File: src/rtl/alu_mc.sv
// ---------------------------------------------------------------------------
// alu_mc -- multi-cycle ALU for the execute stage.
//
// Sixteen RV32IM-style operations. Single-cycle ops (ADD..SRA) complete one
// cycle after accept; MUL/MULHU use an XLEN-step shift-add multiplier and
// DIV/DIVU/REM/REMU an XLEN-step restoring divider. Every result is
// registered and held until the consumer takes it.
//
// Ports:
//   clk, rst_n          clock (rising edge), asynchronous active-low reset
//   in_valid / in_ready request handshake
//   ctrl                4-bit opcode
//   rs1, rs2            operands A and B
//   flush               synchronous abort of any in-flight or held op
//   out_valid/out_ready result handshake
//   rd                  result
//   z                   rs1 == rs2 of the op that produced rd
//   err                 unsupported op (MULDIV_EN = 0)
// ---------------------------------------------------------------------------
module alu_mc #(
    parameter int XLEN      = 32,
    parameter bit MULDIV_EN = 1'b1,
    parameter int CNT_W     = $clog2(XLEN) + 1
) (
    input  logic            clk,
    input  logic            rst_n,
    input  logic            in_valid,
    output logic            in_ready,
    input  logic [3:0]      ctrl,
    input  logic [XLEN-1:0] rs1,
    input  logic [XLEN-1:0] rs2,
    input  logic            flush,
    output logic            out_valid,
    input  logic            out_ready,
    output logic [XLEN-1:0] rd,
    output logic            z,
    output logic            err
);

    localparam int SH_W = $clog2(XLEN);

    typedef enum logic [1:0] {IDLE, BUSY, DONE} state_t;

    typedef enum logic [3:0] {
        OP_ADD   = 4'b0000, OP_SUB   = 4'b0001, OP_AND  = 4'b0010,
        OP_OR    = 4'b0011, OP_XOR   = 4'b0100, OP_SLT  = 4'b0101,
        OP_SLTU  = 4'b0110, OP_SLL   = 4'b0111, OP_SRL  = 4'b1000,
        OP_SRA   = 4'b1001, OP_MUL   = 4'b1010, OP_MULHU = 4'b1011,
        OP_DIV   = 4'b1100, OP_DIVU  = 4'b1101, OP_REM  = 4'b1110,
        OP_REMU  = 4'b1111
    } op_t;

    state_t            state;
    op_t               op;
    logic [CNT_W-1:0]  cnt;
    logic [XLEN-1:0]   acc;      // mul: high product half; div: partial remainder
    logic [XLEN-1:0]   quo;      // mul: multiplier/low half; div: dividend/quotient
    logic [XLEN-1:0]   dvs;      // mul: multiplicand; div: divisor magnitude
    logic              neg_q;
    logic              neg_r;
    logic              z_cap;

    // Request decode
    logic              accept;
    logic              eq;
    logic              is_simple;
    logic              is_mul;
    logic              is_div;
    logic              is_rem;
    logic              is_sdiv;
    logic [XLEN-1:0]   mag_a;
    logic [XLEN-1:0]   mag_b;
    logic [SH_W-1:0]   shamt;
    logic [XLEN-1:0]   simple_res;

    // Iteration step
    logic [XLEN:0]     msum;
    logic [XLEN:0]     rsh;
    logic              ge;
    logic [XLEN-1:0]   step_acc;
    logic [XLEN-1:0]   step_quo;
    logic [XLEN-1:0]   fin_res;

    assign in_ready = !flush && ((state == IDLE) || ((state == DONE) && out_ready));
    assign accept   = in_valid && in_ready;

    assign eq        = (rs1 == rs2);
    assign is_simple = (ctrl <= 4'd9);
    assign is_mul    = (ctrl == OP_MUL) || (ctrl == OP_MULHU);
    assign is_div    = (ctrl[3:2] == 2'b11);
    assign is_rem    = (ctrl == OP_REM) || (ctrl == OP_REMU);
    assign is_sdiv   = (ctrl == OP_DIV) || (ctrl == OP_REM);
    assign mag_a     = (is_sdiv && rs1[XLEN-1]) ? -rs1 : rs1;
    assign mag_b     = (is_sdiv && rs2[XLEN-1]) ? -rs2 : rs2;
    assign shamt     = rs2[SH_W-1:0];

    always_comb begin
        simple_res = '0;
        case (op_t'(ctrl))
            OP_ADD:  simple_res = rs1 + rs2;
            OP_SUB:  simple_res = rs1 - rs2;
            OP_AND:  simple_res = rs1 & rs2;
            OP_OR:   simple_res = rs1 | rs2;
            OP_XOR:  simple_res = rs1 ^ rs2;
            OP_SLT:  simple_res[0] = ($signed(rs1) < $signed(rs2));
            OP_SLTU: simple_res[0] = (rs1 < rs2);
            OP_SLL:  simple_res = rs1 << shamt;
            OP_SRL:  simple_res = rs1 >> shamt;
            OP_SRA:  simple_res = $unsigned($signed(rs1) >>> shamt);
            default: simple_res = '0;
        endcase
    end

    // One multiply or divide step. The divide remainder stays below the
    // divisor, so the shifted remainder fits in XLEN+1 bits and the
    // difference after a successful trial fits back in XLEN bits.
    always_comb begin
        msum     = {1'b0, acc} + (quo[0] ? {1'b0, dvs} : '0);
        rsh      = {acc, quo[XLEN-1]};
        ge       = (rsh >= {1'b0, dvs});
        step_acc = acc;
        step_quo = quo;
        if ((op == OP_MUL) || (op == OP_MULHU)) begin
            step_acc = msum[XLEN:1];
            step_quo = {msum[0], quo[XLEN-1:1]};
        end else begin
            step_acc = ge ? (rsh[XLEN-1:0] - dvs) : rsh[XLEN-1:0];
            step_quo = {quo[XLEN-2:0], ge};
        end
    end

    always_comb begin
        fin_res = '0;
        case (op)
            OP_MUL:   fin_res = step_quo;
            OP_MULHU: fin_res = step_acc;
            OP_DIV:   fin_res = neg_q ? -step_quo : step_quo;
            OP_DIVU:  fin_res = step_quo;
            OP_REM:   fin_res = neg_r ? -step_acc : step_acc;
            OP_REMU:  fin_res = step_acc;
            default:  fin_res = '0;
        endcase
    end

    always_ff @(posedge clk or negedge rst_n) begin
        if (!rst_n) begin
            state     <= IDLE;
            out_valid <= 1'b0;
            rd        <= '0;
            z         <= 1'b0;
            err       <= 1'b0;
            cnt       <= '0;
            acc       <= '0;
            quo       <= '0;
            dvs       <= '0;
            op        <= OP_ADD;
            neg_q     <= 1'b0;
            neg_r     <= 1'b0;
            z_cap     <= 1'b0;
        end else if (flush) begin
            state     <= IDLE;
            out_valid <= 1'b0;
            cnt       <= '0;
        end else begin
            case (state)
                IDLE, DONE: begin
                    if (accept) begin
                        op    <= op_t'(ctrl);
                        z_cap <= eq;
                        if (is_simple) begin
                            state     <= DONE;
                            out_valid <= 1'b1;
                            rd        <= simple_res;
                            z         <= eq;
                            err       <= 1'b0;
                        end else if (!MULDIV_EN) begin
                            state     <= DONE;
                            out_valid <= 1'b1;
                            rd        <= '0;
                            z         <= eq;
                            err       <= 1'b1;
                        end else if (is_div && (rs2 == '0)) begin
                            state     <= DONE;
                            out_valid <= 1'b1;
                            rd        <= is_rem ? rs1 : '1;
                            z         <= eq;
                            err       <= 1'b0;
                        end else begin
                            // z is parked in z_cap so rd/z/err only move on entry to DONE
                            state     <= BUSY;
                            out_valid <= 1'b0;
                            cnt       <= CNT_W'(XLEN);
                            acc       <= '0;
                            quo       <= is_mul ? rs2 : mag_a;
                            dvs       <= is_mul ? rs1 : mag_b;
                            neg_q     <= is_sdiv && (rs1[XLEN-1] ^ rs2[XLEN-1]);
                            neg_r     <= is_sdiv && rs1[XLEN-1];
                        end
                    end else if ((state == DONE) && out_ready) begin
                        state     <= IDLE;
                        out_valid <= 1'b0;
                    end
                end
                BUSY: begin
                    acc <= step_acc;
                    quo <= step_quo;
                    cnt <= cnt - 1'b1;
                    if (cnt == CNT_W'(1)) begin
                        state     <= DONE;
                        out_valid <= 1'b1;
                        rd        <= fin_res;
                        z         <= z_cap;
                        err       <= 1'b0;
                    end
                end
                default: begin
                    state     <= IDLE;
                    out_valid <= 1'b0;
                end
            endcase
        end
    end

endmodule

File: config.mk
export PLATFORM = asap7
export DESIGN_NAME = alu_mc
export DESIGN_NICKNAME = d
export VERILOG_FILES = /design/src/rtl/alu_mc.sv
export SDC_FILE = /design/constraint.sdc
export NUM_CORES = 1
export LEC_CHECK = 0
export BUFFER_PORTS_ARGS = -buffer_cell BUFx2_ASAP7_75t_R
export CAP_MARGIN = 20
export CELL_PAD_IN_SITES_DETAIL_PLACEMENT = 1
export CELL_PAD_IN_SITES_GLOBAL_PLACEMENT = 1
export CORE_ASPECT_RATIO = 1.5
export CORE_MARGIN = 1
export CORE_UTILIZATION = 51
export CORNER = BC
export CTS_BUF_LIST = BUFx4_ASAP7_75t_R
export DETAILED_ROUTE_END_ITERATION = 12
export HOLD_SLACK_MARGIN = 3.0
export PLACE_DENSITY_LB_ADDON = 0.05
export SLEW_MARGIN = 20
export SYNTH_ARGS = -nofsm -noshare
export SYNTH_HDL_FRONTEND = slang
export SYNTH_SLANG_ARGS = --single-unit
File: constraint.sdc
# times in ps, capacitances in fF
create_clock -name clk -period 759 [get_ports clk]
set_clock_uncertainty 20 [all_clocks]
set_input_delay 37.95 -clock clk [delete_from_list [all_inputs] [get_ports clk]]
set_output_delay 37.95 -clock clk [all_outputs]
set_load 2 [all_outputs]
File: asap7_excerpts/config.mk
# Excerpt of asap7/config.mk
# The design's config.mk overrides what is set with ?=.
export DONT_USE_CELLS          = *x1p*_ASAP7* *xp*_ASAP7*
export DONT_USE_CELLS          += SDF* ICG*
export IO_PLACER_H             ?= M4
export IO_PLACER_V             ?= M5
export PLACE_DENSITY ?= 0.60
export MIN_ROUTING_LAYER       ?= M2
export MIN_CLK_ROUTING_LAYER   ?= M4
export MAX_ROUTING_LAYER       ?= M7
File: asap7_excerpts/tech.lef
# Excerpt of asap7/lef/asap7_tech_1x_201209.lef
LAYER M2
  TYPE ROUTING ;
  DIRECTION HORIZONTAL ;
  WIDTH 0.018 ;
  PITCH 0.045 0.036 ;
END M2
LAYER M3
  TYPE ROUTING ;
  DIRECTION VERTICAL ;
  PITCH 0.036 ;
  WIDTH 0.018 ;
END M3
LAYER M4
  TYPE ROUTING ;
  DIRECTION HORIZONTAL ;
  PITCH 0.048 ;
  WIDTH 0.024 ;
END M4
LAYER M5
  TYPE ROUTING ;
  DIRECTION VERTICAL ;
  PITCH 0.048 ;
  WIDTH 0.024 ;
END M5
LAYER M6
  TYPE ROUTING ;
  DIRECTION HORIZONTAL ;
  PITCH 0.064 ;
  WIDTH 0.032 ;
END M6
LAYER M7
  TYPE ROUTING ;
  DIRECTION VERTICAL ;
  PITCH 0.064 ;
  WIDTH 0.032 ;
  TYPE ROUTING ;
  DIRECTION VERTICAL ;
END M7
# Excerpt of asap7/lef/asap7sc7p5t_28_R_1x_220121a.lef
SITE asap7sc7p5t
  CLASS CORE ;
  SIZE 0.054 BY 0.270 ;
END asap7sc7p5t
File: asap7_excerpts/setRC.tcl
# Excerpt of asap7/setRC.tcl
# Resistance in kohm and capacitance in fF, per um of wire. Final timing uses extracted values instead.
set_layer_rc -layer M2 -resistance 4.62311E-02 -capacitance 1.84542E-01
set_layer_rc -layer M3 -resistance 3.63251E-02 -capacitance 1.53955E-01
set_layer_rc -layer M4 -resistance 2.03083E-02 -capacitance 1.89434E-01
set_layer_rc -layer M5 -resistance 1.93005E-02 -capacitance 1.71593E-01
set_layer_rc -layer M6 -resistance 1.18619E-02 -capacitance 1.76146E-01
set_layer_rc -layer M7 -resistance 1.25311E-02 -capacitance 1.47030E-01
set_wire_rc -signal -resistance 3.23151E-02 -capacitance 1.73323E-01
set_wire_rc -clock -resistance 5.13971E-02 -capacitance 1.44549E-01
File: asap7_excerpts/cells.lib
/* An excerpt, not the whole library; the values are those that the flow read. Cells: for some kinds
   of gate, the type with the most total area after synthesis of run 1. It also covers part of the
   worst setup path after synthesis of run 1. Some of that path's arcs have their delay table, in
   full. Of an arc's conditions, only those that set its delay on the path are kept. The other
   tables are samples, cut to their first index points. All files have the units and conditions of
   the first. Everything else is left out. */
/* asap7/lib/NLDM/asap7sc7p5t_AO_RVT_FF_nldm_211120.lib.gz */
library (asap7sc7p5t_AO_RVT_FF_nldm_211120) {
  delay_model : table_lookup;
  capacitive_load_unit (1,ff);
  leakage_power_unit : "1pW";
  time_unit : "1ps";
  voltage_unit : "1V";
  nom_temperature : 0;
  nom_voltage : 0.77;
  operating_conditions (PVT_0P77V_0C) {
    process : 1;
    temperature : 0;
    voltage : 0.77;
  }
  lu_table_template (delay_template_7x7_x1) {
    variable_1 : input_net_transition;
    variable_2 : total_output_net_capacitance;
  }
  cell (AO211x2_ASAP7_75t_R) {
    area : 0.23328;
    pin (Y) {
      direction : output;
      function : "(A1 * A2) + (B) + (C)";
      max_capacitance : 92.16;
      timing () {
        related_pin : "B";
        timing_sense : positive_unate;
        timing_type : combinational;
        when : "(A1 * !A2 * !C)";
        cell_fall (delay_template_7x7_x1) {
          index_1 ("5, 10, 20, 40, 80, 160, 320");
          index_2 ("1.44, 2.88, 5.76, 11.52, 23.04, 46.08, 92.16");
          values ( \
            "16.9285, 19.4275, 23.552, 30.7974, 44.4207, 71.2358, 124.708", \
            "18.0711, 20.5558, 24.6892, 31.9429, 45.5718, 72.3801, 125.855", \
            "20.2656, 22.7499, 26.8783, 34.1288, 47.7602, 74.5676, 128.038", \
            "23.4845, 26.068, 30.3102, 37.6921, 51.4089, 78.2341, 131.708", \
            "27.9605, 30.6583, 35.0257, 42.4857, 56.2985, 83.2454, 136.735", \
            "33.8668, 36.775, 41.416, 49.009, 62.8601, 89.8227, 143.475", \
            "40.912, 44.2799, 49.3465, 57.3571, 71.4281, 98.2404, 151.832" \
          );
        }
      }
    }
    pin (A1) {
      direction : input;
      capacitance : 0.99904;
    }
    pin (A2) {
      direction : input;
      capacitance : 0.946684;
    }
    pin (B) {
      direction : input;
      capacitance : 0.903784;
    }
    pin (C) {
      direction : input;
      capacitance : 0.944065;
    }
  }
  cell (AO21x1_ASAP7_75t_R) {
    area : 0.08748;
    leakage_power () {
      value : 82.0151;
    }
    pin (Y) {
      direction : output;
      function : "(A1 * A2) + (B)";
      max_capacitance : 46.08;
    }
    pin (A1) {
      direction : input;
      capacitance : 0.620008;
    }
    pin (A2) {
      direction : input;
      capacitance : 0.634173;
    }
    pin (B) {
      direction : input;
      capacitance : 0.634463;
    }
  }
}
/* asap7/lib/NLDM/asap7sc7p5t_INVBUF_RVT_FF_nldm_220122.lib.gz */
library (asap7sc7p5t_INVBUF_RVT_FF_nldm_211120) {
  cell (BUFx2_ASAP7_75t_R) {
    area : 0.0729;
    leakage_power () {
      value : 86.9786;
    }
    pin (Y) {
      direction : output;
      function : "A";
      max_capacitance : 92.16;
    }
    pin (A) {
      direction : input;
      capacitance : 0.577042;
    }
  }
}
/* asap7/lib/NLDM/asap7sc7p5t_SIMPLE_RVT_FF_nldm_211120.lib.gz */
library (asap7sc7p5t_SIMPLE_RVT_FF_nldm_250407) {
  lu_table_template (delay_template_7x7) {
    variable_1 : input_net_transition;
    variable_2 : total_output_net_capacitance;
  }
  cell (AND2x2_ASAP7_75t_R) {
    area : 0.08748;
    cell_leakage_power : 91.3895;
    leakage_power () {
      value : 91.3895;
    }
    pin (Y) {
      direction : output;
      function : "(A * B)";
      max_capacitance : 92.16;
    }
    pin (A) {
      direction : input;
      capacitance : 0.565527;
    }
    pin (B) {
      direction : input;
      capacitance : 0.577011;
    }
  }
  cell (AND5x1_ASAP7_75t_R) {
    area : 0.11664;
    pin (Y) {
      direction : output;
      function : "(A * B * C * D * E)";
      max_capacitance : 368.64;
      timing () {
        related_pin : "D";
        timing_sense : positive_unate;
        timing_type : combinational;
        cell_fall (delay_template_7x7) {
          index_1 ("5, 10, 20, 40, 80, 160, 320");
          index_2 ("5.76, 11.52, 23.04, 46.08, 92.16, 184.32, 368.64");
          values ( \
            "28.2231, 41.6599, 68.3402, 121.614, 227.99, 440.825, 866.413", \
            "29.9202, 43.3653, 70.0333, 123.318, 229.698, 442.531, 868.118", \
            "33.2821, 46.7168, 73.3927, 126.628, 233.091, 445.908, 871.475", \
            "38.889, 52.3186, 79.0239, 132.268, 238.645, 451.515, 877.115", \
            "46.7822, 60.275, 86.9803, 140.248, 246.622, 459.569, 885.064", \
            "58.0204, 71.4979, 98.225, 151.519, 257.928, 470.789, 896.102", \
            "74.179, 87.7776, 114.47, 167.732, 274.252, 486.928, 912.604" \
          );
        }
      }
    }
    pin (A) {
      direction : input;
      capacitance : 0.565781;
    }
    pin (B) {
      direction : input;
      capacitance : 0.521039;
    }
    pin (C) {
      direction : input;
      capacitance : 0.519626;
    }
    pin (D) {
      direction : input;
      capacitance : 0.519304;
    }
    pin (E) {
      direction : input;
      capacitance : 0.560405;
    }
  }
  cell (OR3x1_ASAP7_75t_R) {
    area : 0.08748;
    pin (Y) {
      direction : output;
      function : "(A) + (B) + (C)";
      max_capacitance : 46.08;
      timing () {
        related_pin : "A";
        timing_sense : positive_unate;
        timing_type : combinational;
        cell_fall (delay_template_7x7) {
          index_1 ("5, 10, 20, 40, 80, 160, 320");
          index_2 ("0.72, 1.44, 2.88, 5.76, 11.52, 23.04, 46.08");
          values ( \
            "17.9991, 20.5635, 24.8166, 32.2026, 45.8747, 72.5993, 125.823", \
            "19.2306, 21.7854, 26.045, 33.4353, 47.1098, 73.841, 127.065", \
            "22.079, 24.6317, 28.8915, 36.2849, 49.9621, 76.7037, 129.928", \
            "26.5332, 29.1725, 33.542, 41.0852, 54.8386, 81.5859, 134.822", \
            "33.1559, 35.8486, 40.2492, 47.8224, 61.7935, 88.764, 142.04", \
            "43.2044, 46.103, 50.6897, 58.3465, 72.2511, 99.2284, 152.798", \
            "59.3552, 62.4705, 67.4788, 75.4555, 89.3861, 116.242, 169.615" \
          );
        }
      }
    }
    pin (A) {
      direction : input;
      capacitance : 0.653695;
    }
    pin (B) {
      direction : input;
      capacitance : 0.613187;
    }
    pin (C) {
      direction : input;
      capacitance : 0.646268;
    }
  }
  cell (XNOR2x2_ASAP7_75t_R) {
    area : 0.16038;
    cell_leakage_power : 154.365;
    leakage_power () {
      value : 154.365;
    }
    pin (Y) {
      direction : output;
      function : "(A * B) + (!A * !B)";
      max_capacitance : 92.16;
    }
    pin (A) {
      direction : input;
      capacitance : 1.08224;
    }
    pin (B) {
      direction : input;
      capacitance : 1.01434;
    }
  }
}
/* asap7/lib/NLDM/asap7sc7p5t_SEQ_RVT_FF_nldm_220123.lib */
library (asap7sc7p5t_SEQ_RVT_FF_nldm_220123) {
  power_lut_template (passive_power_template_7x1) {
    variable_1 : input_transition_time;
  }
  cell (DFFASRHQNx1_ASAP7_75t_R) {
    area : 0.37908;
    leakage_power () {
      value : 190.671;
    }
    pin (QN) {
      direction : output;
      function : "IQN";
      max_capacitance : 46.08;
    }
    pin (CLK) {
      direction : input;
      capacitance : 0.503152;
      internal_power () {
        when : "(!D * !RESETN * !SETN * !QN)";
        rise_power (passive_power_template_7x1) {
          index_1 ("5, 10, 20");
          values ( \
            "0.3345, 0.32966, 0.324972" \
          );
        }
      }
    }
    pin (D) {
      direction : input;
      capacitance : 0.623429;
    }
    pin (RESETN) {
      direction : input;
      capacitance : 0.802909;
    }
    pin (SETN) {
      direction : input;
      capacitance : 1.16446;
    }
    ff (IQN,IQNN) {
      clear : "!SETN";
      clocked_on : "CLK";
      next_state : "!D";
      preset : "!RESETN";
    }
  }
}
---- Word level (Yosys, flattened, before mapping) ----
Index checks and enable logic that the tools add are counted.
word-level totals
  bits in registers ....................... 146
  input bits .............................. 73
  output and inout bits ................... 36
  logic and storage cells ................. 154
cells by class
  add/subtract/negate cells ............... 9
  magnitude comparators ................... 4
  eq/ne operators ......................... 35
  shift-type cells ........................ 3
  mux-type cells .......................... 56
  bitwise operators ....................... 7
  reduce and logical (&&, ||, !) cells .... 27
operators with widths
  cell                                            number
  two-way mux 32 bit                              21
  one-hot mux 31 bit (8 select lines)             1
  one-hot mux 32 bit (2 select lines)             3
  negator 32 bit                                  4
  one-hot mux 32 bit (4 select lines)             1
  < comparator 32 bit                             2
  subtractor 32 bit                               2
  == test 4 bit (second input constant)           13
  adder 32 x 32 -> 33 bit                         1
  >= comparator 33 x 32 -> 1 bit                  1
  adder 32 bit                                    1
  bitwise AND 32 bit                              1
  == test 32 bit                                  1
  logical NOT 32 bit                              1
  OR 32 bit                                       1
  << shifter 32 x 5 -> 32 bit                     1
  >> shifter 32 x 5 -> 32 bit                     1
  >>> shifter 32 x 5 -> 32 bit                    1
  XOR 32 bit                                      1
  two-way mux 6 bit                               4
  == test 4 x 3 -> 1 bit (second input constant)  4
  != test 3 bit (second input constant)           5
  AND reduction 5 bit                             3
  two-way mux 1 bit                               14
  other kinds (27)                                53

---- Logic depth before layout (Yosys ltp) ----
Gate-level depths: netlist of run 1.
  depth in word-level cells ............... 9
  mapped depth ............................ 23
  mapped depth without buffers ............ 19

---- Least setup slack after synthesis of run 1 ----
OpenSTA, ideal clock, no wires.
  path type ............................... register -> register
  from .................................... register quo[0]
  to ...................................... register rd[24]
  library setup time ...................... 14.9 ps
  data arrival time ....................... 552.5 ps
  required time ........................... 724.1 ps
  path slack .............................. 171.6 ps
  cell stages (with the launch flop) ...... 23
  path buffers ............................ 5
  period minus slack after synthesis ...... 587.4 ps
  path through ............................ DFFASRHQNx1 -> BUFx2 -> BUFx2 -> BUFx2 -> BUFx2 -> BUFx2 -> OR3x1 -> FAx1 -> INVx1 -> AO21x1 -> AO221x1 -> AND3x1 -> OR3x1 -> AND2x2 -> OA211x2 -> AO211x2 -> AND5x1 -> AND4x1 -> AO21x1 -> OA211x2 -> OA21x2 -> XNOR2x2 -> AO221x1
on the way
  word-level cells in the longest chain between the ends .. 8
  elaborated cells between the ends (all ways) .. 11
  those cells by class .................... add/sub (3); mux (8)
ends and longest elaborated chain
  what                                   line  text
  start: declaration                     57    logic [XLEN-1:0] quo;
  start signal: assignment               194   quo <= is_mul ? rs2 : mag_a;
  start signal: assignment               206   quo <= step_quo;
  two-way mux 32 bit                     118   msum = {1'b0, acc} + (quo[0] ? {1'b0, dvs} : '0);
  adder 32 x 32 -> 33 bit                118
  two-way mux 32 bit                     123   if ((op == OP_MUL) || (op == OP_MULHU)) begin
  negator 32 bit                         139   OP_REM: fin_res = neg_r ? -step_acc : step_acc;
  two-way mux 32 bit                     139
  one-hot mux 32 bit (4 select lines) *  134   case (op)
  two-way mux 32 bit *                   208   if (cnt == CNT_W'(1)) begin
  one-hot mux 32 bit (2 select lines) *  165   case (state)
  end signal: assignment                 173   rd <= simple_res;
  end signal: assignment                 185   rd <= is_rem ? rs1 : '1;
  end signal: assignment                 211   rd <= fin_res;
  end: declaration                       35    output logic [XLEN-1:0] rd,
Every way passes the cells marked *; elsewhere a longest branch is shown, timed or not. The select of a mux whose other input is x is not followed.
A chain may end at the register's enable or synchronous reset.

---- Worst setup path in the final report of run 1 ----
  from .................................... register acc[2]
  to ...................................... register rd[23]
on the way
  word-level cells in the longest chain between the ends .. 8
  elaborated cells between the ends (all ways) .. 13
  those cells by class .................... add/sub (4); order compare (1); mux (8)
ends and longest elaborated chain
  what                                                                        line      text
  start: declaration                                                          56        logic [XLEN-1:0] acc;
  start signal: assignment                                                    205       acc <= step_acc;
  subtractor 32 bit / >= comparator 33 x 32 -> 1 bit (equally long branches)  127, 120
  two-way mux 32 bit                                                          127       step_acc = ge ? (rsh[XLEN-1:0] - dvs) : rsh[XLEN-1:0];
  two-way mux 32 bit                                                          123
  negator 32 bit                                                              139
  two-way mux 32 bit                                                          139
  one-hot mux 32 bit (4 select lines) *                                       134
  two-way mux 32 bit *                                                        208
  one-hot mux 32 bit (2 select lines) *                                       165
Marks and branches as above.

---- Use of the excerpt's cells after synthesis of run 1 ----
cells by type
  library cell      number  total area (sq um)
  DFFASRHQNx1       144     54.588
  AO21x1            494     43.215
  XNOR2x2           221     35.444
  BUFx2             339     24.713
  AND2x2            264     23.095
  OR3x1             126     11.022
  AO211x2           12      2.799
  AND5x1            10      1.166
  other types (35)  2101    219.152
  all cells         3711    415.195

---- Cell delays on the worst setup path before layout of run 1 ----
OpenSTA, ideal clock, no wires.
start of the path
  path type ............................... register -> register
  launch clock arrival .................... 0.0 ps
arc by arc
  library cell  pins       edge in and out  input slew (ps)  fanout  load (fF)  arc delay (ps)  arrival at the output (ps)
  DFFASRHQNx1   CLK -> QN  rise -> fall     0.0              1       0.58       34.2            34.2
  BUFx2         A -> Y     fall -> fall     13.4             8       5.62       21.9            56.1
  BUFx2         A -> Y     fall -> fall     17.0             10      9.05       27.2            83.3
  BUFx2         A -> Y     fall -> fall     25.3             10      7.04       27.0            110.3
  BUFx2         A -> Y     fall -> fall     20.7             10      10.91      30.5            140.8
  BUFx2         A -> Y     fall -> fall     29.8             10      8.74       30.2            171.1
  OR3x1         A -> Y     fall -> fall     24.9             2       2.90       30.1            201.1
  FAx1          B -> CON   fall -> rise     19.2             2       1.70       24.3            225.4
  INVx1         A -> Y     rise -> fall     36.6             4       2.40       16.2            241.6
  AO21x1        A2 -> Y    fall -> fall     20.0             1       0.53       16.9            258.5
  AO221x1       C -> Y     fall -> fall     6.9              4       3.84       30.7            289.2
  AND3x1        A -> Y     fall -> fall     23.6             1       0.65       14.7            303.9
  OR3x1         C -> Y     fall -> fall     6.2              3       1.81       23.6            327.5
  AND2x2        B -> Y     fall -> fall     13.9             1       0.44       15.3            342.8
  OA211x2       C -> Y     fall -> fall     5.9              1       0.90       26.3            369.1
  AO211x2       B -> Y     fall -> fall     9.9              5       4.64       23.1            392.1
  AND5x1        D -> Y     fall -> fall     16.0             7       4.81       29.7            421.8
  AND4x1        D -> Y     fall -> fall     26.8             4       3.00       24.1            446.0
  AO21x1        A2 -> Y    fall -> fall     17.3             5       3.82       25.0            471.0
  OA211x2       B -> Y     fall -> fall     21.7             2       1.55       31.1            502.1
  OA21x2        B -> Y     fall -> fall     11.5             1       0.92       13.9            515.9
  XNOR2x2       B -> Y     fall -> rise     7.1              1       0.57       19.5            535.5
  AO221x1       B1 -> Y    rise -> rise     6.5              1       0.62       17.0            552.5
at the end point
  data arrival time ....................... 552.5 ps
  required time ........................... 724.1 ps
  path slack .............................. 171.6 ps

==> summary.txt, run 1 <==
Outcome -> finished clean
CTS tree -> built
R2R Setup Slk -> 120 ps
Root Buffer -> BUFx4
# clock sinks -> 144
Critical path's top delay family -> compound AO/OA/AOI/OAI gates
CP max FO -> 26
Dpl hpwl -> 11700 um
Iteration-0 DRC Markers -> 970
WP data arrival -> 683 ps
Worst reg-to-reg path cell count -> 16
Final Core Density -> 52.2%
Final Max Tran Viols -> 0
Cells along the critical path -> INVx1 > OR2x2 > AND3x1 > AO211x2 > AND2x2 > AOI211x1 > OAI21x1 > BUFx3 > OA33x2 > AND3x1 > AND4x1 > AND5x1 > AO21x1 > XNOR2x2 > AO21x1 > OA211x2
Vias in the first global route -> 34109
Initial Utilization -> 51.3%
Hold WS -> 6.17 ps
Crit. End Element -> flip-flop
Cell Rows -> 129
Max Cap Violations -> 0
Fmax -> 1.57 GHz
Max VDD drop -> 2.14 mV
Slew @ Worst Pin -> 308 ps
GPL Wtd Cong -> 0.678
Non-filler cells, final -> 3992
Core Region -> 809 um^2
Vias -> 37615
Synth Cell Area -> 415 um^2
Capture point of the worst reg-to-reg path -> rd[23]$_DFFE_PN0P_
ANT nets after route -> 0
Post-DR vias/cell -> 9.42
Drt first pass iters -> 4
Nets -> 3805
YS warnings -> 1
Pwr dens -> 8100 mW/mm^2
Required @ worst endpoint -> 803 ps
Yosys cell types -> 43
CTS buffer count -> 25
DIE HEIGHT -> 36.9 um
H-tree levels -> 4
RSZ-0062 raised after global routing -> no
Share of cells above drive strength 1 -> 37.0%
FFs w/ async S/R, synth -> 100%
Pre-CTS WS -> 127 ps
Seq/Total Area, Yosys -> 13.1%
Overflow after GRT -> 0
Min Tclk post-route -> 639 ps
WS Path Type -> flip-flop to flip-flop
Buffer levels on the longest clock path -> 3
Final period util -> 84.2%
Hold Crit Class -> input pin to asynchronous set/reset pin
Reg2reg start -> acc[2]$_DFFE_PN0P_
Worst-Skew Late Latency -> 72 ps
Largest net degree at the start of global routing -> 103
Slowest cell on crit path -> OAI21x1
Area Overhead vs Synth -> 1.59%
Die area -> 935 um^2
First-pass GRT wire length -> 20900 um
Top_reg_cell synth -> DFFASRHQNx1
Average size of a mapped cell -> 0.112 um^2
Total Power -> 3.42 mW
Post-synthesis register bit count -> 144
Setup Total Neg Slack -> 0 ps
Leak pwr -> 269 nW
DR WL/cell -> 3.67 um
DIE WIDTH -> 25.3 um
Final wirelength -> 14700 um
Clk pin slew, worst setup/hold paths -> 23 ps
Slew HR -> 3.71%
Ports -> 109
Count of final hold-check violations -> 0
Post-CTS setup buffers -> 0
CP max stage delay -> 73 ps
Total track usage -> 18.2%
Diodes inserted -> 0
Crit path buf inv count -> 2
CP startpoint -> acc[2]$_DFFE_PN0P_
# DRC -> 0
Final instance area -> 422 um^2
Placed Area -> 416 um^2
Mapped Cells -> 3711
Final setup violation count -> 0
Critical Path Source Type -> flip-flop
Dpl cells -> 3915
Port Buffers -> 107
Setup ws final -> 120 ps
CTS resizes -> 0
==> final cells by class <==
cell class	count	area, um^2
timing repair buffer	187	14.5
clock inverter	7	0.452
tie	145	6.34
inverter	255	11.2
clock buffer	26	2.65
fill	6128	387
sequential	144	54.6
tap	258	7.52
multi-input combinational	2970	325
==> logic make-up (layout without fill, tap and decap cells) <==
group                      count (synthesis)  count (layout)  share of synthesized area [%]
AOI/OAI and AO/OA                       1417            1417                           38.5
and+or+nand+nor                         1185            1185                           25.9
buffers and inverters                    595             475                           8.66
xor gates and xnor gates                 288             288                           11.1
DFF                                      144             144                           13.1
adders and majority gates                 80              80                           2.60
other                                      2             145                         0.0211
==> how the worst max path moves through the flow <==
stage | end | slack (ps) | cells after the start
final | rd[23]$_DFFE_PN0P_ | 120 | 16
after CTS | rd[23]$_DFFE_PN0P_ | 132 | 16
after global placement | rd[23]$_DFFE_PN0P_ | 132 | 16
after detailed placement | quo[8]$_DFFE_PN0P_ | 127 | 13
after global routing | rd[23]$_DFFE_PN0P_ | 112 | 16
after floorplan | rd[24]$_DFFE_PN0P_ | 172 | 22
==> per-layer routing <==
metal | share of wire [%] | vias up | wire length, um | GRT usage, %
M5 | 5.8 | 14 | 846 | 6.83
M7 | 0.39 | - | 57 | 0.624
M4 | 7.4 | 390 | 1090 | 1.94
M3 | 56 | 2327 | 8260 | 44.0
M1 | - | 13256 | - | -
M6 | 0.034 | 14 | 5 | 0.0532
M2 | 30 | 21614 | 4410 | 34.1
==> worst min-delay path, delay by kind of cell <==
| family | cells | cell delay (ps) |
|---|---|---|
| buffers and inverters | 6 | 91 |
==> power breakdown <==
| group | internal, mW | leakage [nW] | total [mW] | switching [mW] |
|---|---|---|---|---|
| Sequential | 0.416 | 16.5 | 0.617 | 0.201 |
| Clock | 0.0856 | 2.26 | 0.195 | 0.110 |
| Combinational | 1.27 | 251 | 2.60 | 1.34 |
==> synthesized netlist by cell type, drive strengths merged, types with 3 or more instances <==
cell type	number	share of area [%]
AND2	264	5.6
AND3	215	4.5
AND4	58	1.4
AND5	10	0.28
AO21	494	10
AO211	12	0.67
AO22	26	0.82
AO221	103	3.6
AO31	13	0.73
AO32	57	1.6
AOI21	117	3.3
AOI211	27	1.1
AOI22	6	0.21
AOI221	13	0.64
BUF	340	6.0
DFFASRHQN	144	13
FA	4	0.20
INV	255	2.7
MAJ	76	2.4
NAND2	175	3.7
NAND3	7	0.27
NOR2	188	4.0
NOR3	16	0.62
OA21	211	5.2
OA211	191	5.4
OA22	11	0.39
OA221	3	0.17
OA222	4	0.17
OA31	10	0.53
OA33	3	0.11
OAI21	82	2.3
OAI22	33	1.2
OR2	73	1.5
OR3	126	2.7
OR4	32	0.79
OR5	21	0.59
XNOR2	221	8.5
XOR2	67	2.6
==> repair_timing <==
item | CTS | global route
endpoints found under the setup margin | 0 | 0
endpoints found under the hold margin | 74 | 2
hold buffers | 43 | 1
==> sequential cells by signal, summed over array words and instances, names as in the netlist <==
register,count
acc,32
dvs,32
quo,32
rd,32
cnt,6
op,4
neg_q,1
neg_r,1
out_valid,1
state,1
z,1
z_cap,1
==> cell usage in the layout, fill, tap and decap left out, types with 57 or more instances in the layout <==
cell / instances
AND2x2: 264
AND3x1: 215
AND4x1: 58
AO21x1: 494
AO221x1: 103
AO32x1: 57
AOI21x1: 117
BUFx2: 150
DFFASRHQNx1: 144
INVx1: 255
MAJx2: 76
NAND2x1: 174
NOR2x1: 188
OA211x2: 191
OA21x2: 211
OAI21x1: 82
OR2x2: 73
OR3x1: 125
TIEHIx1: 144
XNOR2x2: 221
XOR2x2: 67
(Power assumes the default switching activity.)
==> run 2: changes to the inputs <==
--- a/config.mk
+++ b/config.mk
@@ -5,13 +5,14 @@
 export SDC_FILE = /design/constraint.sdc
 export NUM_CORES = 1
 export LEC_CHECK = 0
+export ABC_AREA = 1
 export BUFFER_PORTS_ARGS = -buffer_cell BUFx2_ASAP7_75t_R
 export CAP_MARGIN = 20
 export CELL_PAD_IN_SITES_DETAIL_PLACEMENT = 1
 export CELL_PAD_IN_SITES_GLOBAL_PLACEMENT = 1
 export CORE_ASPECT_RATIO = 1.5
 export CORE_MARGIN = 1
-export CORE_UTILIZATION = 51
+export CORE_UTILIZATION = 45
 export CORNER = BC
 export CTS_BUF_LIST = BUFx4_ASAP7_75t_R
 export DETAILED_ROUTE_END_ITERATION = 12
==> constraint.sdc (replaced) <==
# times in ps, capacitances in fF
create_clock -name clk -period 550 [get_ports clk]
set_clock_uncertainty 20 [all_clocks]
set_input_delay 27.5 -clock clk [delete_from_list [all_inputs] [get_ports clk]]
set_output_delay 27.5 -clock clk [all_outputs]
set_load 2 [all_outputs]
==> run 2 against run 1 <==
Global-route usage decreased by 0.93 points. Final cell count rose by 22%. First-iteration DRC count down 24%. Critical endpoint is now rd[27]$_DFFE_PN0P_. Largest cell class unchanged.
==> summary.txt, run 2 <==
Outcome -> finished clean (unchanged)
CTS resizes -> 0 (unchanged)
Ports -> 109 (unchanged)
First-pass GRT wire length -> 23100 um (was 20900 um)
Vias -> 39406 (was 37615)
Max VDD drop -> 3.56 mV (was 2.14 mV)
Root Buffer -> BUFx4 (unchanged)
Core Region -> 983 um^2 (was 809 um^2)
H-tree levels -> 4 (unchanged)
Vias in the first global route -> 36252 (was 34109)
Required @ worst endpoint -> 579 ps (was 803 ps)
Simple-Gate Fraction of Synth Area -> 31.9% (was 25.9%)
Top cells by area, synth -> DFFASRHQNx1 12%, AO21x1 10%, NOR2x1 9.8% (was DFFASRHQNx1 13%, AO21x1 10%, XNOR2x2 8.5%)
Yosys cell types -> 50 (was 43)
Post-DR vias/cell -> 8.10 (was 9.42)
Max Cap Violations -> 0 (unchanged)
Slowest cell on crit path -> DFFASRHQNx1 (was OAI21x1)
Clk pin slew, worst setup/hold paths -> 22 ps (was 23 ps)
Count of final hold-check violations -> 0 (unchanged)
Buffer levels on the longest clock path -> 2 (was 3)
# DRC -> 0 (unchanged)
Register area -> 54.6 um^2 (unchanged)
Worst reg-to-reg path cell count -> 20 (was 16)
Synth Cell Area -> 445 um^2 (was 415 um^2)
RSZ-0062 raised after global routing -> no (unchanged)
Port Buffers -> 107 (unchanged)
Fmax -> 2.02 GHz (was 1.57 GHz)
# clock sinks -> 144 (unchanged)
Hold_buf cts -> 133 (was 43)
Multi-input gate area -> 346 um^2 (was 325 um^2)
Total track usage -> 17.3% (was 18.2%)
Final instance area -> 470 um^2 (was 422 um^2)
Dpl hpwl -> 13900 um (was 11700 um)
Final setup violation count -> 0 (unchanged)
CP max FO -> 40 (was 26)
CTS buffer count -> 17 (was 25)
Final period util -> 90.0% (was 84.2%)
Post-CTS setup buffers -> 0 (unchanged)
Setup ws final -> 55.2 ps (was 120 ps)
Largest net degree at the start of global routing -> 64 (was 103)
Min Tclk post-route -> 495 ps (was 639 ps)
Hold-critical path depth -> 5
Overflow after GRT -> 0 (unchanged)
Nets -> 4572 (was 3805)
Compound-Gate Fraction of Synth Area -> 38.6% (was 38.5%)
Post-synth top area share -> 12.3% (was 13.1%)
Fillers -> 7807 (was 6128)
Reg2reg start -> quo[0]$_DFFE_PN0P_ (was acc[2]$_DFFE_PN0P_)
DIE HEIGHT -> 40.5 um (was 36.9 um)
Most common cell after layout, fill and taps aside -> INVx1 (was AO21x1)
Slew @ Worst Pin -> 225 ps (was 308 ps)
Hold Crit Start -> rs2[0]
Share of cells above drive strength 1 -> 25.4% (was 37.0%)
Diodes inserted -> 0 (unchanged)
WS Path Type -> flip-flop to flip-flop (unchanged)
WP data arrival -> 524 ps (was 683 ps)
Average size of a mapped cell -> 0.104 um^2 (was 0.112 um^2)
Slew HR -> 29.7% (was 3.71%)
CTS tree -> built (unchanged)
FFs w/ async S/R, synth -> 100% (unchanged)
Pre-CTS WS -> 65.8 ps (was 127 ps)
Post-synthesis xor/xnor area fraction -> 7.04% (was 11.1%)
Pwr dens -> 11300 mW/mm^2 (was 8100 mW/mm^2)
Setup Total Neg Slack -> 0 ps (unchanged)
Most frequent cells in the layout -> 550 x INVx1, 509 x AO21x1, 499 x NOR2x1, 438 x NAND2x1, 337 x OAI21x1 (was 494 x AO21x1, 264 x AND2x2, 255 x INVx1, 221 x XNOR2x2, 215 x AND3x1)
Critical Path Source Type -> flip-flop (unchanged)
Count leader, synth -> INVx1 (was AO21x1)
Seq/Total Area, Yosys -> 12.3% (was 13.1%)
Top_reg_cell synth -> DFFASRHQNx1 (unchanged)
R2R Setup Slk -> 55 ps (was 120 ps)
Final wirelength -> 16500 um (was 14700 um)
Post-synthesis register bit count -> 144 (unchanged)
Iteration-0 DRC Markers -> 742 (was 970)
Area leader, netlist -> DFFASRHQNx1 (unchanged)
Crit. End Element -> flip-flop (unchanged)
DIE WIDTH -> 27.7 um (was 25.3 um)
GPL Wtd Cong -> 0.670 (was 0.678)
Capture point of the worst reg-to-reg path -> rd[27]$_DFFE_PN0P_ (was rd[23]$_DFFE_PN0P_)
Adder-Cell Fraction of Synth Area -> 0.242% (was 2.60%)
Cells along the critical path -> BUFx6f > NOR2x1 > XOR2x2 > INVx1 > NOR2x1 > INVx1 > NOR2x1 > NAND2x1 > AOI21x1 > OAI21x1 > NAND2x1 > AND2x2 > OAI21x1 > NOR2x1 > NAND2x1 > NAND2x1 > NAND3x1 > OR2x2 > AOI21x1 > OAI21x1 (was INVx1 > OR2x2 > AND3x1 > AO211x2 > AND2x2 > AOI211x1 > OAI21x1 > BUFx3 > OA33x2 > AND3x1 > AND4x1 > AND5x1 > AO21x1 > XNOR2x2 > AO21x1 > OA211x2)
Die area -> 0.00112 mm^2 (was 935 um^2)
DR WL/cell -> 3.40 um (was 3.67 um)
Hold Crit Class -> input pin to flip-flop (was input pin to asynchronous set/reset pin)
Post-synth top cells -> 552 x INVx1, 509 x AO21x1, 499 x NOR2x1 (was 494 x AO21x1, 339 x BUFx2, 264 x AND2x2)
Placed Area -> 457 um^2 (was 416 um^2)
Leak pwr -> 285 nW (was 269 nW)
Final Core Density -> 47.8% (was 52.2%)
Final Max Tran Viols -> 0 (unchanged)
Total Power -> 5.31 mW (was 3.42 mW)
YS warnings -> 1 (unchanged)
Hold worst-path end -> dvs[1]$_DFFE_PN0P_
Cell Rows -> 142 (was 129)
Worst-Skew Late Latency -> 65 ps (was 72 ps)
Initial Utilization -> 45.3% (was 51.3%)
CP max stage delay -> 45 ps (was 73 ps)
Largest family of logic cells by synthesized area -> compound AO/OA/AOI/OAI gates (unchanged)
ANT nets after route -> 0 (unchanged)
Drt first pass iters -> 4 (unchanged)
Mapped Cells -> 4276 (was 3711)
Area Overhead vs Synth -> 5.49% (was 1.59%)
==> run 2: cell count changes after synthesis, sizes merged, moves of 105 or more <==
| cell | delta |
|---|---|
| OAI21 | +255 |
| AND3 | -105 |
| OR3 | -115 |
| INV | +315 |
| XNOR2 | -164 |
| OA211 | -166 |
| NAND2 | +283 |
| AOI21 | +186 |
| NOR2 | +329 |
==> run 2: critical path: cells and delay by family, from the launching register on <==
kind            cells  cell delay (ps)
simple gates       11              209
compound gates      5               76
buf+inv             3               51
flops               1               45
xor+xnor            1               32
==> run 2: worst max-delay path by stage <==
stage	start	end	slack, ps	depth (start not counted)
final	quo[0]$_DFFE_PN0P_	rd[27]$_DFFE_PN0P_	55	20
after global routing	dvs[3]$_DFFE_PN0P_	rd[25]$_DFFE_PN0P_	39	19
after CTS	dvs[3]$_DFFE_PN0P_	rd[25]$_DFFE_PN0P_	62	19
after detailed placement	acc[11]$_DFFE_PN0P_	rd[27]$_DFFE_PN0P_	66	18
after global placement	acc[11]$_DFFE_PN0P_	rd[27]$_DFFE_PN0P_	72	18
after floorplan	quo[0]$_DFFE_PN0P_	rd[27]$_DFFE_PN0P_	140	20
==> run 2: cell families (layout without fill, tap and decap cells) <==
group           Yosys count  after routing
fa+ha+maj                 6              6
buf+inv                 816            904
simple gates           1529           1529
compound gates         1584           1584
flops                   144            144
xor+xnor                195            195
other cells               2            145
==> run 2: through the flow <==
step | hold WS (ps) | cells
after global placement | 19.4 | 4699
after global routing | 3.45 | 4863
after detailed placement | 19.2 | 4699
final | 5.56 | 4863
after CTS | 3.23 | 4863
after floorplan | -9.40 | 4419
==> run 2: layer usage <==
layer	vias up	GRT usage, %	routed length (um)
M6	2	0.00557	0
M1	14521	-	-
M3	1953	42.2	9480
M7	-	0.137	15
M5	2	6.80	1000
M2	22629	31.8	5040
M4	299	1.67	1000
==> run 2: final cells by class <==
class / count / share of cell area [%]
tap: 356 / 2.21
multi-input combinational: 3314 / 73.7
timing repair buffer: 303 / 5.06
tie: 145 / 1.35
sequential: 144 / 11.6
inverter: 570 / 5.37
clock buffer: 17 / 0.369
clock inverter: 14 / 0.317
==> run 2: report_power, final <==
| group | total (mW) | switching, mW | internal (mW) | leakage (nW) |
|---|---|---|---|---|
| clock | 0.270 | 0.179 | 0.0911 | 2.27 |
| combinational | 4.29 | 2.66 | 1.62 | 266 |
| sequential | 0.753 | 0.187 | 0.567 | 16.1 |
==> run 3: changes to the inputs <==
--- a/config.mk
+++ b/config.mk
@@ -9,10 +9,10 @@
 export BUFFER_PORTS_ARGS = -buffer_cell BUFx2_ASAP7_75t_R
 export CAP_MARGIN = 20
 export CELL_PAD_IN_SITES_DETAIL_PLACEMENT = 1
-export CELL_PAD_IN_SITES_GLOBAL_PLACEMENT = 1
+export CELL_PAD_IN_SITES_GLOBAL_PLACEMENT = 2
 export CORE_ASPECT_RATIO = 1.5
 export CORE_MARGIN = 1
-export CORE_UTILIZATION = 45
+export CORE_UTILIZATION = 37
 export CORNER = BC
 export CTS_BUF_LIST = BUFx4_ASAP7_75t_R
 export DETAILED_ROUTE_END_ITERATION = 12
==> run 3 against run 2 <==
Via count grew 0.77%. Routed wire length grew 9.7%. Sequential share of layout area shrank 0.065 points. Non-clock buffer count grew 17. Sequential power grew 1%. Power grew 1.5%. Critical path depth is the same. Final cell count grew 1.1%. Hold slack gained 5.7 ps. Core utilization shrank 8.4 points. Global-route usage shrank 1.6 points. Maximum frequency shrank 2.7%. Largest power group unchanged.
==> summary.txt, run 3 (synthesis results as in run 2) <==
Vias -> 39709 (was 39406)
Count of final hold-check violations -> 0 (unchanged)
RSZ-0062 raised after global routing -> no (unchanged)
Buffer levels on the longest clock path -> 2 (unchanged)
Final Max Tran Viols -> 0 (unchanged)
Outcome -> finished clean (unchanged)
Hold worst-path end -> dvs[30]$_DFFE_PN0P_ (was dvs[1]$_DFFE_PN0P_)
Final period util -> 92.5% (was 90.0%)
Max Cap Violations -> 0 (unchanged)
GPL Wtd Cong -> 0.673 (was 0.670)
CTS tree -> built (unchanged)
Worst reg-to-reg path cell count -> 20 (unchanged)
R2R Setup Slk -> 41 ps (was 55 ps)
Ports -> 109 (unchanged)
# clock sinks -> 144 (unchanged)
Iteration-0 DRC Markers -> 551 (was 742)
Register area -> 54.6 um^2 (unchanged)
Clk pin slew, worst setup/hold paths -> 22 ps (about the same)
Slowest cell on crit path -> DFFASRHQNx1 (unchanged)
Fmax -> 1.97 GHz (was 2.02 GHz)
Initial Utilization -> 37.1% (was 45.3%)
Cells along the critical path -> BUFx6f > NOR2x1 > XOR2x2 > INVx1 > NOR2x1 > INVx1 > NOR2x1 > NAND2x1 > AOI21x1 > OAI21x1 > NAND2x1 > AND2x2 > OAI21x1 > NOR2x1 > NAND2x1 > NAND2x1 > NAND3x1 > OR2x2 > AOI21x1 > OAI21x1 (unchanged)
Largest net degree at the start of global routing -> 83 (was 64)
Die area -> 0.00135 mm^2 (was 0.00112 mm^2)
Final wirelength -> 18100 um (was 16500 um)
Core Region -> 0.00120 mm^2 (was 983 um^2)
Diodes inserted -> 0 (unchanged)
Hold-critical path depth -> 5 (unchanged)
CTS buffer count -> 17 (unchanged)
Min Tclk post-route -> 509 ps (was 495 ps)
Dpl hpwl -> 15200 um (was 13900 um)
Final Core Density -> 39.4% (was 47.8%)
Drt first pass iters -> 4 (unchanged)
Nets -> 4589 (was 4572)
Dpl cells -> 4744 (was 4699)
Non-filler cells, final -> 4917 (was 4863)
CP max stage delay -> 87 ps (was 45 ps)
# DRC -> 0 (unchanged)
Hold Crit Start -> rs2[30] (was rs2[0])
Max VDD drop -> 3.27 mV (was 3.56 mV)
DIE WIDTH -> 30.3 um (was 27.7 um)
Port Buffers -> 107 (unchanged)
Vias in the first global route -> 36135 (was 36252)
Total track usage -> 15.7% (was 17.3%)
CTS resizes -> 0 (unchanged)
Cell Rows -> 157 (was 142)
Overflow after GRT -> 0 (unchanged)
Reg2reg start -> quo[0]$_DFFE_PN0P_ (unchanged)
Final instance area -> 472 um^2 (was 470 um^2)
Multi-input gate area -> 346 um^2 (unchanged)
Root Buffer -> BUFx4 (unchanged)
First-pass GRT wire length -> 24800 um (was 23100 um)
Share of cells above drive strength 1 -> 25.7% (was 25.4%)
Area Overhead vs Synth -> 6.08% (was 5.49%)
Most common cell after layout, fill and taps aside -> INVx1 (unchanged)
Most frequent cells in the layout -> 550 x INVx1, 509 x AO21x1, 499 x NOR2x1, 438 x NAND2x1, 337 x OAI21x1 (unchanged)
ANT nets after route -> 0 (unchanged)
Hold Crit Class -> input pin to flip-flop (unchanged)
Critical Path Source Type -> flip-flop (unchanged)
Required @ worst endpoint -> 580 ps (was 579 ps)
DIE HEIGHT -> 44.5 um (was 40.5 um)
Placed Area -> 459 um^2 (was 457 um^2)
DR WL/cell -> 3.69 um (was 3.40 um)
Crit. End Element -> flip-flop (unchanged)
Capture point of the worst reg-to-reg path -> rd[27]$_DFFE_PN0P_ (unchanged)
Slew HR -> 25.4% (was 29.7%)
Leak pwr -> 286 nW (was 285 nW)
WS Path Type -> flip-flop to flip-flop (unchanged)
Setup Total Neg Slack -> 0 ps (unchanged)
Slew @ Worst Pin -> 239 ps (was 225 ps)
Final setup violation count -> 0 (unchanged)
Fillers -> 8436 (was 7807)
WP data arrival -> 539 ps (was 524 ps)
CP max FO -> 25 (was 40)
Worst-Skew Late Latency -> 64 ps (was 65 ps)
Pwr dens -> 11400 mW/mm^2 (was 11300 mW/mm^2)
H-tree levels -> 4 (unchanged)
Post-DR vias/cell -> 8.08 (was 8.10)
run 3: metal layers:
metal	wire length (um)	vias up	track usage [%]
M5	771	11	4.57
M1	-	14556	-
M3	10500	1503	39.2
M4	662	240	1.08
M2	6090	23388	29.5
M6	1	11	0.0137
M7	78	-	0.572
run 3: critical path: cells and delay by family (launching register included):
family | cells | cell delay, ps
and+or+nand+nor | 11 | 197
AOI/OAI and AO/OA | 5 | 73
buffers and inverters | 3 | 63
xor gates and xnor gates | 1 | 29
DFF | 1 | 86
run 3: worst max-delay path by stage:
stage	slack, ps	cells after the start	to	startpoint
floorplan	140	20	rd[27]$_DFFE_PN0P_	quo[0]$_DFFE_PN0P_
global placement	59	20	rd[27]$_DFFE_PN0P_	quo[0]$_DFFE_PN0P_
detailed placement	55	20	rd[27]$_DFFE_PN0P_	quo[0]$_DFFE_PN0P_
CTS	51	20	rd[27]$_DFFE_PN0P_	quo[0]$_DFFE_PN0P_
global route	32	20	rd[27]$_DFFE_PN0P_	quo[0]$_DFFE_PN0P_
finish	41	20	rd[27]$_DFFE_PN0P_	quo[0]$_DFFE_PN0P_
run 3: power by group:
group / leakage, nW / internal [mW] / total (mW) / switching [mW]
logic: 268 / 1.64 / 4.36 / 2.72
clock network: 2.07 / 0.0875 / 0.261 / 0.174
registers: 16.1 / 0.567 / 0.764 / 0.197
total: 286 / 2.30 / 5.39 / 3.09
run 3: stage by stage:
stage	hold slack, ps	worst slack [ps]	total power, mW
6_report	11.3	41.3	5.39
5_1_grt	5.89	32.1	5.58
4_1_cts	3.03	50.5	5.39
3_5_place_dp	11.2	55.1	5.08
3_3_place_gp	11.7	59.2	5.07
2_1_floorplan	-9.40	140	4.41
run 3: final cells by class:
type                    instances  area share [%]
well taps                     393            2.43
tie cells                     145            1.34
multi-input cells            3314            73.3
flip-flops and latches        144            11.6
repair buffers                320            5.40
inverters                     570            5.34
clock buffers                  17           0.367
clock inverters                14           0.278
run 3: what timing repair did:
action / CTS / global route
endpoints found under the setup margin: 0 / 0
hold buffers: 141 / 0
setup buffers: 0 / 0
hold endpoints to repair: 134 / 0
